===== src/rtl/rr_grant_arbiter.sv =====
// Round-robin arbiter: one-hot grant plus encoded index, zero-cycle combinational grant.
// Priority rotates only when the consumer accepts (update_lru); grant holds steady while it waits.

module rr_onehot_enc #(
    parameter int WIDTH = 4,
    parameter int IDX_W = $clog2(WIDTH)
) (
    input  logic [WIDTH-1:0] i_oh,
    output logic [IDX_W-1:0] o_idx
);
    // OR of per-bit indices: exact for one-hot, 0 for an all-zero vector.
    always_comb begin
        o_idx = '0;
        for (int i = 0; i < WIDTH; i++) begin
            if (i_oh[i]) o_idx = o_idx | IDX_W'(i);
        end
    end
endmodule

module rr_grant_arbiter #(
    parameter int NUM_ENTRIES = 4,
    parameter int INDEX_WIDTH = $clog2(NUM_ENTRIES)
) (
    input  logic                   clk,
    input  logic                   reset,
    input  logic [NUM_ENTRIES-1:0] request,
    input  logic                   update_lru,
    output logic [NUM_ENTRIES-1:0] grant_oh,
    output logic                   grant_valid,
    output logic [INDEX_WIDTH-1:0] grant_idx
);
    logic [NUM_ENTRIES-1:0] r_last_grant;
    logic [NUM_ENTRIES-1:0] w_mask_hi;
    logic [NUM_ENTRIES-1:0] w_req_hi;
    logic [NUM_ENTRIES-1:0] w_pick_hi;
    logic [NUM_ENTRIES-1:0] w_pick_all;

    // Entries strictly above the last grant; empty when the last grant is the top entry.
    assign w_mask_hi  = ~((r_last_grant << 1) - NUM_ENTRIES'(1));
    assign w_req_hi   = request & w_mask_hi;
    assign w_pick_hi  = w_req_hi & (~w_req_hi + NUM_ENTRIES'(1));
    assign w_pick_all = request & (~request + NUM_ENTRIES'(1));

    // No requester above the last grant: wrap to the lowest requester (may be the last grant itself).
    assign grant_oh    = (|w_req_hi) ? w_pick_hi : w_pick_all;
    assign grant_valid = |grant_oh;

    rr_onehot_enc #(
        .WIDTH (NUM_ENTRIES),
        .IDX_W (INDEX_WIDTH)
    ) u_enc (
        .i_oh  (grant_oh),
        .o_idx (grant_idx)
    );

    always_ff @(posedge clk or negedge reset) begin
        if (!reset) begin
            r_last_grant <= {1'b1, {(NUM_ENTRIES-1){1'b0}}};
        end else if (update_lru && grant_valid) begin
            r_last_grant <= grant_oh;
        end
    end
endmodule


===== config.mk =====
export PLATFORM = ihp-sg13g2
export DESIGN_NAME = rr_grant_arbiter
export DESIGN_NICKNAME = d
export VERILOG_FILES = /design/src/rtl/rr_grant_arbiter.sv
export SDC_FILE = /design/constraint.sdc
export NUM_CORES = 1
export LEC_CHECK = 0
export BUFFER_PORTS_ARGS = -buffer_cell sg13g2_buf_2
export CAP_MARGIN = 20
export CORE_AREA = 18 18 81 84
export DETAILED_ROUTE_END_ITERATION = 8
export DIE_AREA = 0 0 99 102
export GPL_TIMING_DRIVEN = 0
export PLACE_DENSITY_LB_ADDON = 0.08
export SLEW_MARGIN = 20
export SYNTH_ARGS = -nofsm -noshare
export SYNTH_HDL_FRONTEND = slang
export SYNTH_SLANG_ARGS = --single-unit
export TNS_END_PERCENT = 5

===== constraint.sdc =====
create_clock -name clk -period 2.2 [get_ports clk]
set_input_delay 0.55 -clock clk [delete_from_list [all_inputs] [get_ports clk]]
set_output_delay 0.55 -clock clk [all_outputs]
set_load 0.005 [all_outputs]

==> summary.md, run 1 <==
| Metric | Value |
|---|---|
| FF+latch count, synth | 3 |
| Clk slew on worst S/H paths | 0.03 ns |
| Leakage | 195 nW |
| Placer Congestion | 0.456 |
| Reg2reg end | r_last_grant[1]$_DFFE_PN0P_ |
| Final instance area | a little over 900 um^2 |
| RSZ-0062 raised after global routing | false |
| CP max stage delay | between 0.2 and 0.25 ns |
| Num rows | 17 |
| Antenna violations before repair | 0 |
| Worst skew pair latency | 0.13 ns |
| Crit path max fanout | 8 |
| Pins Over Slew Limit | 0 |
| Drt via density | 5.40 |
| Clock Skews | roughly 0.00057 ns |
| Total die area | 10,100 um^2 |
| Worst hold path stage count | 3 |
| CTS hold repair buffers | 0 |
| Placed Area | 894 um^2 |
| First-pass GRT wire length | 3050 um |
| Top Family by Delay on Critical Path | simple AND/OR/NAND/NOR gates |
| GR Overflow Total | 0 |
| Vias in the first global route | 488 |
| Synthesized area | 757 um^2 |
| Yosys warns | 1 |
| Wire length per cell | 22.4 um |
| PortBufs | 12 |
| Worst min path class | reg -> reg |
| Share of layout cells above drive strength 1 | 25.9% |
| Final setup fails | 0 |
| Largest net degree at the start of global routing | 9 |
| CTS tree | done |
| Max frequency | 521 MHz |
| DIE HEIGHT | just over 100 um |
| Hold endpoint | r_last_grant[0]$_DFFE_PN0P_ |
| Post-CTS Setup Inserts | 0 |
| Final wirelength | roughly 1800 um |
| Status | finished, final reports clean |
| R2r startpoint | r_last_grant[1]$_DFFE_PN0P_ |
| Starting Density | 18.9% |
| CP Capture Type | primary output |
| Pwr/cell area | 538 nW/um^2 |
| Multi-input logic area | about 490 um^2 |
| Storage element area | 147 um^2 |
| Max VDD drop | 1540 uV |
| CP Data Arrival Time | 1.37 ns |
| Pins over their fanout limit | 0 |
| CTS Sinks | 3 |
| Tmin final | 1.92 ns |
| Slew HR | 93.2% |
| Synth-to-Final Area Change | 22.5% |
| CTS root buffer | buf_2 |
| Post-route clock period utilization | 87.2% |
| DRT Pass-1 Iters | 3 |
| Reg2reg setup slack | between 0.9 and 1 ns |
| Die width | a little under 100 um |
| Max clock buf depth | 2 |
| Distinct cells, synth | 22 |
| Total GRT Usage | 2.71% |
| Vias | 437 |
| Worst-Margin Slew | between 0.15 and 0.2 ns |
| Post-route ant nets | 0 |
| Seq/Total Area, Yosys | 19.4% |
| Final Hold Viols | 0 |
| Layout Nets | 89 |
| Syn Nets | 68 |
| Hold Crit Start | r_last_grant[0]$_DFFE_PN0P_ |
| CP Launch Type | input port |
| Pwr Total | 499 uW |
| # IOs | 14 |
| Final core occ | a little under a quarter |
| # fillers | 302 |
| Worst path cell trace | buf_8 > buf_1 > nand2b_1 > nand3b_1 > a21oi_2 > or4_1 > buf_2 |
| Number of gates resized after cts | 0 |
| DRC Markers | 0 |
| DPL Wire Length | 1510 um |
| Register-to-Register Path Depth | 7 |
| Top Registers | r_last_grant: 3 flops |
| Placeable Area | roughly 4000 um^2 |
| N_taps | 0 |
| Sum of buffers and inverters on the critical path | 3 |
| Most flops, register | r_last_grant |
| Critical Path RT | 1.65 ns |
| Number of flip-flops in the largest register | 3 |
| Synth Instances | 61 |
| Ant. Diodes | 0 |
| Setup TNS | 0 ns |
| CTS H-tree depth | 1 |
| Fin Hold WS | ~0.38 ns |
| CP max stage cell | or4_1 |
| CTS Buf Count | 3 |
| Post-Syn Area per Cell | ~12 um^2 |
| Max Cap Viol | 0 |
| WS Path Type | in -> out |
| Initial DRC count | 26 |
[tightest hold or removal path: stages (launching register included)]
cell,delay (ns)
dfrbpq_1,0.18
buf_8,0.07
nand2b_1,0.03
o21ai_1,0.05
[cell type report]
cell class / instances / area share (%)
Multi-Input combinational cell: 49 / 52.4
Sequential cell: 3 / 15.9
Timing Repair Buffer: 16 / 14.9
Buffer: 4 / 10.2
Inverter: 5 / 3.13
Clock buffer: 3 / 2.94
Clock inverter: 1 / 0.587
[where the power goes]
part / internal, mW / total, mW / switching (mW)
combinational: 0.177 / 0.329 / 0.152
sequential: 0.111 / 0.125 / 0.0143
clock: 0.0279 / 0.0449 / 0.0169
[per-stage QoR]
step,setup slack (ns),cells
global placement,0.394,73
finish,0.281,81
CTS,0.273,81
floorplan,0.607,61
global route,0.209,81
detailed placement,0.273,77
[logic make-up after synthesis]
family	count (synthesis)	synth area share, %
flip-flops	3	19.4
multiplexers	1	2.40
XOR/XNOR	1	1.92
buffers and inverters	9	16.3
AO/OA/AOI/OAI	22	29.0
AND/OR/NAND/NOR	25	30.9
[worst max path at each step]
stage / from / endpoint / slack [ns] / cells past startpoint
2_1_floorplan: request[2] / grant_idx[0] / 0.61 / 6
3_3_place_gp: request[1] / grant_idx[0] / 0.39 / 7
3_5_place_dp: request[2] / grant_valid / 0.27 / 7
4_1_cts: request[2] / grant_valid / 0.27 / 7
5_1_grt: request[2] / grant_valid / 0.21 / 7
6_report: request[2] / grant_valid / 0.28 / 7
[layout by cell type, fill, tap and decap left out]
cell	count
buf_1	4
a221oi_1	1
or4_1	1
dfrbpq_1	3
mux2_1	1
o21ai_1	9
xor2_1	1
inv_2	1
nand2b_1	6
or2_1	1
nor4_1	1
nand3b_1	2
a21oi_1	7
inv_1	5
a22oi_1	3
buf_2	15
a21oi_2	1
nor2_1	6
a21o_1	1
or3_1	1
nor2b_1	4
and2_1	1
buf_8	4
nand3_1	2
[routing by layer]
metal | GRT usage [%] | routed length [um] | vias to the layer above
Metal5 | 0 | 0 | -
Metal4 | 0 | 0 | 0
Metal3 | 3.75 | 671 | 0
Metal2 | 7.48 | 1150 | 183
Metal1 | - | - | 254
[Yosys cell counts]
library cell / n / area [um^2]
a21o_1: 1 / 12.7
a21oi_1: 7 / 63.5
a21oi_2: 1 / 14.5
a221oi_1: 1 / 14.5
a22oi_1: 3 / 32.5
and2_1: 1 / 9.07
buf_8: 4 / 94.3
dfrbpq_1: 3 / 147
inv_1: 4 / 21.8
inv_2: 1 / 7.26
mux2_1: 1 / 18.1
nand2b_1: 6 / 54.4
nand3_1: 2 / 18.1
nand3b_1: 2 / 25.4
nor2_1: 6 / 43.5
nor2b_1: 4 / 36.3
nor4_1: 1 / 10.9
o21ai_1: 9 / 81.6
or2_1: 1 / 9.07
or3_1: 1 / 12.7
or4_1: 1 / 14.5
xor2_1: 1 / 14.5
Note: power is estimated with default switching activity, not from simulation.
==> run 2: changes to the inputs <==
--- a/config.mk
+++ b/config.mk
@@ -11,7 +11,7 @@
 export DETAILED_ROUTE_END_ITERATION = 8
 export DIE_AREA = 0 0 99 102
 export GPL_TIMING_DRIVEN = 0
-export PLACE_DENSITY_LB_ADDON = 0.08
+export PLACE_DENSITY = 0.34
 export SLEW_MARGIN = 20
 export SYNTH_ARGS = -nofsm -noshare
 export SYNTH_HDL_FRONTEND = slang
==> summary.md, run 2 (same netlist as run 1, synthesis figures left out) <==
| Metric | Value |
|---|---|
| Status | finished, final reports clean |
| Crit path to | grant_idx[0] |
| P_int | 316 uW (about the same) |
| Pins Over Slew Limit | 0 (unchanged) |
| Post-route ant nets | 0 (unchanged) |
| Max frequency | 512 MHz (-1.7%) |
| Commonest non-fill, non-tap cell in the layout | buf_2 |
| Final Hold Viols | 0 (unchanged) |
| Vias | 480 (+9.8%) |
| # IOs | 14 (unchanged) |
| Initial DRC count | 21 (-19%) |
| Synth-to-Final Area Change | 22.5% (unchanged) |
| Worst path cell trace | buf_8 > buf_1 > nand2b_1 > nand3b_1 > a21oi_2 > or2_1 > nand2b_1 > buf_2 |
| Starting Density | 18.9% (unchanged) |
| CTS H-tree depth | 1 (unchanged) |
| Clk slew on worst S/H paths | 0.03 ns (about the same) |
| GR Overflow Total | 0 (unchanged) |
| CTS tree | done |
| Setup TNS | 0 ns (unchanged) |
| CP Capture Type | primary output |
| Wire length per cell | 24.0 um (+7.2%) |
| CTS hold repair buffers | 0 (unchanged) |
| Post-route clock period utilization | 88.8% (+1.5 points) |
| Largest net degree at the start of global routing | 9 (unchanged) |
| Sw Pwr | 189 uW (+3.2%) |
| Antenna violations before repair | 0 (unchanged) |
| Ant. Diodes | 0 (unchanged) |
| CTS Buf Count | 3 (unchanged) |
| WS Path Type | in -> out |
| Comb pwr share | 66.6% (+0.6 points) |
| Most flops, register | r_last_grant |
| Reg2reg setup slack | 0.99 ns (about the same) |
| Pins over their fanout limit | 0 (unchanged) |
| Clock Skews | 0.00266 ns (+0.00209 ns) |
| Num rows | 17 (unchanged) |
| PortBufs | 12 (unchanged) |
| Final wirelength | 1950 um (+7.2%) |
| Max VDD drop | 4670 uV (+200%) |
| CP max stage cell | or2_1 |
| Worst Setup SP | request[2] |
| Die width | 99 um (unchanged) |
| Critical Path RT | 1.65 ns (about the same) |
| Leakage | 193 nW (-0.81%) |
| DRT Pass-1 Iters | 4 (+1) |
| CTS Sinks | 3 (unchanged) |
| Final instance area | 927 um^2 (unchanged) |
| CP Launch Type | input port |
| Top Registers | r_last_grant: 3 flops |
| Max clock buf depth | 2 (unchanged) |
| Number of gates resized after cts | 0 (unchanged) |
| RSZ-0062 raised after global routing | false |
| DIE HEIGHT | 102 um (unchanged) |
| Layout Nets | 89 (unchanged) |
| DRC Markers | 0 (unchanged) |
| Crit path max fanout | 8 (unchanged) |
| Vias in the first global route | 504 (+3.3%) |
| CP most frequent cell | nand2b_1 |
| Pwr Total | 505 uW (+1.2%) |
| CP max stage delay | 0.16 ns (-0.07 ns) |
| Reg2reg end | r_last_grant[2]$_DFFE_PN0P_ |
| Clk pwr share | 9.0% (about the same) |
| Sequential share of power | 24.4% (-0.6 points) |
| R2r startpoint | r_last_grant[0]$_DFFE_PN0P_ |
| Placed Area | 894 um^2 (unchanged) |
| Share of layout cells above drive strength 1 | 25.9% (unchanged) |
| DPL Wire Length | 1530 um (+1.4%) |
| Worst skew pair latency | 0.14 ns (about the same) |
| CP Data Arrival Time | 1.40 ns (+0.03 ns) |
| Worst hold path stage count | 3 (unchanged) |
| Total die area | 10,100 um^2 (unchanged) |
| Drt via density | 5.93 (+9.8%) |
| Most frequent cells in the layout | buf_2, o21ai_1, a21oi_1 |
| Max Cap Viol | 0 (unchanged) |
| Total GRT Usage | 3.04% (+0.32 points) |
| Final setup fails | 0 (unchanged) |
| Worst min path class | reg -> reg |
| Final core occ | 23.1% (unchanged) |
| Pwr/cell area | 545 nW/um^2 (+1.2%) |
| Slew HR | 92.8% (-0.45 points) |
| CTS root buffer | buf_2 |
| First-pass GRT wire length | 3310 um (+8.8%) |
| Worst-Margin Slew | 0.181 ns (+0.0112 ns) |
| Placer Congestion | 0.456 (unchanged) |
| Post-CTS Setup Inserts | 0 (unchanged) |
| Placeable Area | 4010 um^2 (unchanged) |
| Number of flip-flops in the largest register | 3 (unchanged) |
| # fillers | 307 (+1.7%) |
| Register-to-Register Path Depth | 7 (unchanged) |
| Switching share of power | 37.4% (+0.72 points) |
| N_taps | 0 (unchanged) |
| Tmin final | 1.95 ns (+0.0338 ns) |
## run 2: cell counts in the layout (fill, tap and decap cells not counted)
No cell type changed its count.
## run 2: critical path, delay by kind of cell
kind                   cells  cell delay (ns)
AOI/OAI and AO/OA          1             0.09
and+or+nand+nor            4             0.48
buffers and inverters      3             0.29
## run 2: routing by layer
layer   routed length (um)  track usage [%]  up-vias
Metal1                   -                -      254
Metal2                1210             8.89      222
Metal3                 726             3.79        4
Metal4                   7                0        0
Metal5                   0                0        -
## run 2: metrics by stage
step	instances	setup WS, ns	hold slack (ns)
5_1_grt	81	0.165	0.394
6_report	81	0.247	0.379
3_5_place_dp	77	0.248	0.372
2_1_floorplan	61	0.607	0.364
4_1_cts	81	0.243	0.380
3_3_place_gp	73	0.336	0.390
## run 2: worst min path at each step
stage	start	to	slack, ns
2_1_floorplan	r_last_grant[2]$_DFFE_PN0P_	r_last_grant[2]$_DFFE_PN0P_	0.36
3_3_place_gp	r_last_grant[2]$_DFFE_PN0P_	r_last_grant[2]$_DFFE_PN0P_	0.39
3_5_place_dp	r_last_grant[2]$_DFFE_PN0P_	r_last_grant[2]$_DFFE_PN0P_	0.37
4_1_cts	r_last_grant[2]$_DFFE_PN0P_	r_last_grant[2]$_DFFE_PN0P_	0.38
5_1_grt	r_last_grant[2]$_DFFE_PN0P_	r_last_grant[2]$_DFFE_PN0P_	0.39
6_report	r_last_grant[2]$_DFFE_PN0P_	r_last_grant[2]$_DFFE_PN0P_	0.38
## run 2: layout make-up
class | count | area [um^2] | area share (%)
clock buffers | 3 | 27.2 | 2.94
plain buffers | 4 | 94.3 | 10.2
repair buffers | 16 | 138 | 14.9
clock inverters | 1 | 5.44 | 0.587
inverters | 5 | 29.0 | 3.13
flip-flops and latches | 3 | 147 | 15.9
multi-input cells | 49 | 486 | 52.4
## run 2: power by group through the flow
| stage | registers, mW | logic, mW | clock network (mW) |
|---|---|---|---|
| after floorplan | 0.122 | 0.234 | 0 |
| after global placement | 0.124 | 0.330 | 0 |
| after detailed placement | 0.124 | 0.337 | 0 |
| after CTS | 0.124 | 0.338 | 0.0460 |
| after global routing | 0.125 | 0.374 | 0.0504 |
| final | 0.123 | 0.337 | 0.0454 |
==> run 3: changes to the inputs <==
--- a/config.mk
+++ b/config.mk
@@ -11,7 +11,9 @@
 export DETAILED_ROUTE_END_ITERATION = 8
 export DIE_AREA = 0 0 99 102
 export GPL_TIMING_DRIVEN = 0
+export HOLD_SLACK_MARGIN = 0.02
 export PLACE_DENSITY = 0.34
+export RECOVER_POWER = 25
 export SLEW_MARGIN = 20
 export SYNTH_ARGS = -nofsm -noshare
 export SYNTH_HDL_FRONTEND = slang
==> constraint.sdc (replaced) <==
create_clock -name clk -period 2.2 [get_ports clk]
set_input_delay 0.55 -clock clk [delete_from_list [all_inputs] [get_ports clk]]
set_output_delay 0.55 -clock clk [all_outputs]
set_load 0.1 [all_outputs]
==> summary.md, run 3 (same netlist as run 1, synthesis figures left out) <==
| Metric | Value |
|---|---|
| Total GRT Usage | 2.81% (-0.23 points) |
| Fin cells | 81 (unchanged) |
| Vias | 451 (-6.0%) |
| Clk slew on worst S/H paths | 0.03 ns (about the same) |
| Worst skew pair latency | 0.13 ns (about the same) |
| Status | finished, final reports clean |
| Pwr Total | 697 uW (+38%) |
| Hold endpoint | r_last_grant[0]$_DFFE_PN0P_ |
| Initial DRC count | 43 (+100%) |
| Fin Hold WS | 0.377 ns (-0.00231 ns) |
| Clock Skews | 0.00213 ns (-0.000528 ns) |
| PortBufs | 12 (unchanged) |
| DIE HEIGHT | 102 um (unchanged) |
| Total die area | 10,100 um^2 (unchanged) |
| Drt via density | 5.57 (-6.0%) |
| Commonest non-fill, non-tap cell in the layout | buf_2 |
| Clk pwr share | 6.5% (-2.5 points) |
| Comb pwr share | 75.8% (+9.2 points) |
| Final setup fails | 0 (unchanged) |
| Wire length per cell | 22.0 um (-8.7%) |
| Worst path cell trace | buf_8 > buf_1 > nand2b_1 > nand3b_1 > a21oi_2 > or4_1 > buf_2 |
| Worst-Margin Slew | 0.215 ns (+0.0340 ns) |
| Setup TNS | 0 ns (unchanged) |
| Num rows | 17 (unchanged) |
| Number of flip-flops in the largest register | 3 (unchanged) |
| Post-route clock period utilization | 92.2% (+3.4 points) |
| R2r startpoint | r_last_grant[2]$_DFFE_PN0P_ |
| Crit path max fanout | 8 (unchanged) |
| CTS Buf Count | 3 (unchanged) |
| Antenna violations before repair | 0 (unchanged) |
| Number of gates resized after cts | 0 (unchanged) |
| CP max stage delay | 0.23 ns (+0.07 ns) |
| Final wirelength | 1780 um (-8.7%) |
| Max frequency | 493 MHz (-3.7%) |
| Hold Crit Start | r_last_grant[0]$_DFFE_PN0P_ |
| CTS hold repair buffers | 0 (unchanged) |
| Post-route ant nets | 0 (unchanged) |
| Leakage | 195 nW (+1.0%) |
| Placed cell count | 77 (unchanged) |
| DRT Pass-1 Iters | 4 (unchanged) |
| Most frequent cells in the layout | buf_2, o21ai_1, a21oi_1 |
| Reg2reg end | r_last_grant[1]$_DFFE_PN0P_ |
| Largest net degree at the start of global routing | 9 (unchanged) |
| Sum of buffers and inverters on the critical path | 3 (unchanged) |
| Worst Setup SP | request[2] |
| Top Family by Delay on Critical Path | simple AND/OR/NAND/NOR gates |
| Reg2reg setup slack | 1.01 ns (+0.02 ns) |
| CTS tree | done |
| RSZ-0062 raised after global routing | false |
| GR Overflow Total | 0 (unchanged) |
| Max Cap Viol | 0 (unchanged) |
| Metal3 WL post-DR | 577 um (-21%) |
| Pre-CTS setup slack | 0.175 ns (-0.0731 ns) |
| Starting Density | 18.9% (unchanged) |
| Layout Nets | 89 (unchanged) |
| Slew HR | 91.4% (-1.4 points) |
| Sw Pwr | 377 uW (+100%) |
| Max clock buf depth | 2 (unchanged) |
| Wl on Metal2 | 1170 um (-3.3%) |
| DPL Wire Length | 1490 um (-2.9%) |
| CP Data Arrival Time | 1.48 ns (+0.08 ns) |
| Switching share of power | 54.1% (+17 points) |
| Worst hold path stage count | 3 (unchanged) |
| Tmin final | 2.03 ns (+0.0750 ns) |
| Max VDD drop | 1650 uV (-65%) |
| CP Capture Type | primary output |
| # IOs | 14 (unchanged) |
| Top Registers | r_last_grant: 3 flops |
| Sequential share of power | 17.7% (-6.7 points) |
| CP max stage cell | or4_1 |
| Share of layout cells above drive strength 1 | 25.9% (unchanged) |
| Vias in the first global route | 478 (-5.2%) |
| WS Path Type | in -> out |
| Worst min path class | reg -> reg |
| Pins over their fanout limit | 0 (unchanged) |
| Critical Path RT | 1.65 ns (about the same) |
| Die width | 99 um (unchanged) |
| P_int | 320 uW (+1.1%) |
| CTS H-tree depth | 1 (unchanged) |
| Register-to-Register Path Depth | 7 (unchanged) |
| Post-CTS Setup Inserts | 0 (unchanged) |
| Post-route setup slack | 0.172 ns (-0.0750 ns) |
| CP Launch Type | input port |
| CTS root buffer | buf_2 |
| First-pass GRT wire length | 3000 um (-9.4%) |
| Pins Over Slew Limit | 0 (unchanged) |
| CTS Sinks | 3 (unchanged) |
| Synth-to-Final Area Change | 22.5% (unchanged) |
| Routed length on Metal4 | 27 um (+290%) |
| Final Hold Viols | 0 (unchanged) |
| N_taps | 0 (unchanged) |
| Pwr/cell area | 751 nW/um^2 (+38%) |
| Top routing layer in use | Metal4 |
| Most flops, register | r_last_grant |
| Placer Congestion | 0.453 (-0.72%) |
| Placeable Area | 4010 um^2 (unchanged) |
| Ant. Diodes | 0 (unchanged) |
| DRC Markers | 0 (unchanged) |
[run 3: cell count changes in the layout (fill, tap and decap cells not counted)]
cell   before  now
buf_1       4    5
or2_1       1    0
or2_2       0    1
buf_2      15   14
[run 3: final cells by class]
class / count / area, um^2
Buffer: 4 / 94.3
Clock inverter: 1 / 5.44
Clock buffer: 3 / 27.2
Timing Repair Buffer: 16 / 136
Multi-Input combinational cell: 49 / 488
Sequential cell: 3 / 147
Inverter: 5 / 29.0
Fill cell: 303 / 3080
[run 3: metrics by stage]
step	cell area, um^2	util [%]
global route	927	23.1
floorplan	758	-
global placement	867	21.6
CTS	929	23.2
finish	927	23.1
detailed placement	896	22.4
[run 3: worst max-delay path by stage]
stage | endpoint | slack (ns) | cells past startpoint
3_5_place_dp | grant_idx[0] | 0.18 | 8
2_1_floorplan | grant_idx[0] | 0.03 | 6
4_1_cts | grant_idx[0] | 0.17 | 8
5_1_grt | grant_valid | 0.09 | 7
6_report | grant_valid | 0.17 | 7
3_3_place_gp | grant_idx[0] | 0.25 | 7
[run 3: power groups by stage]
| stage | Combinational (mW) | Clock [mW] | Sequential [mW] |
|---|---|---|---|
| global placement | 0.529 | 0 | 0.124 |
| finish | 0.528 | 0.0450 | 0.123 |
| CTS | 0.533 | 0.0460 | 0.124 |
| floorplan | 0.431 | 0 | 0.122 |
| global route | 0.571 | 0.0494 | 0.126 |
| detailed placement | 0.531 | 0 | 0.125 |
[run 3: routing by layer]
metal | track usage [%] | vias to the layer above
Metal2 | 8.89 | 185
Metal5 | 0 | -
Metal3 | 2.97 | 12
Metal4 | 0 | 0
Metal1 | - | 254
[run 3: worst min-delay path, cell delays in order (launching register included)]
cell and delay [ns]:
dfrbpq_1 0.18, buf_8 0.08, nand2b_1 0.04, o21ai_1 0.05
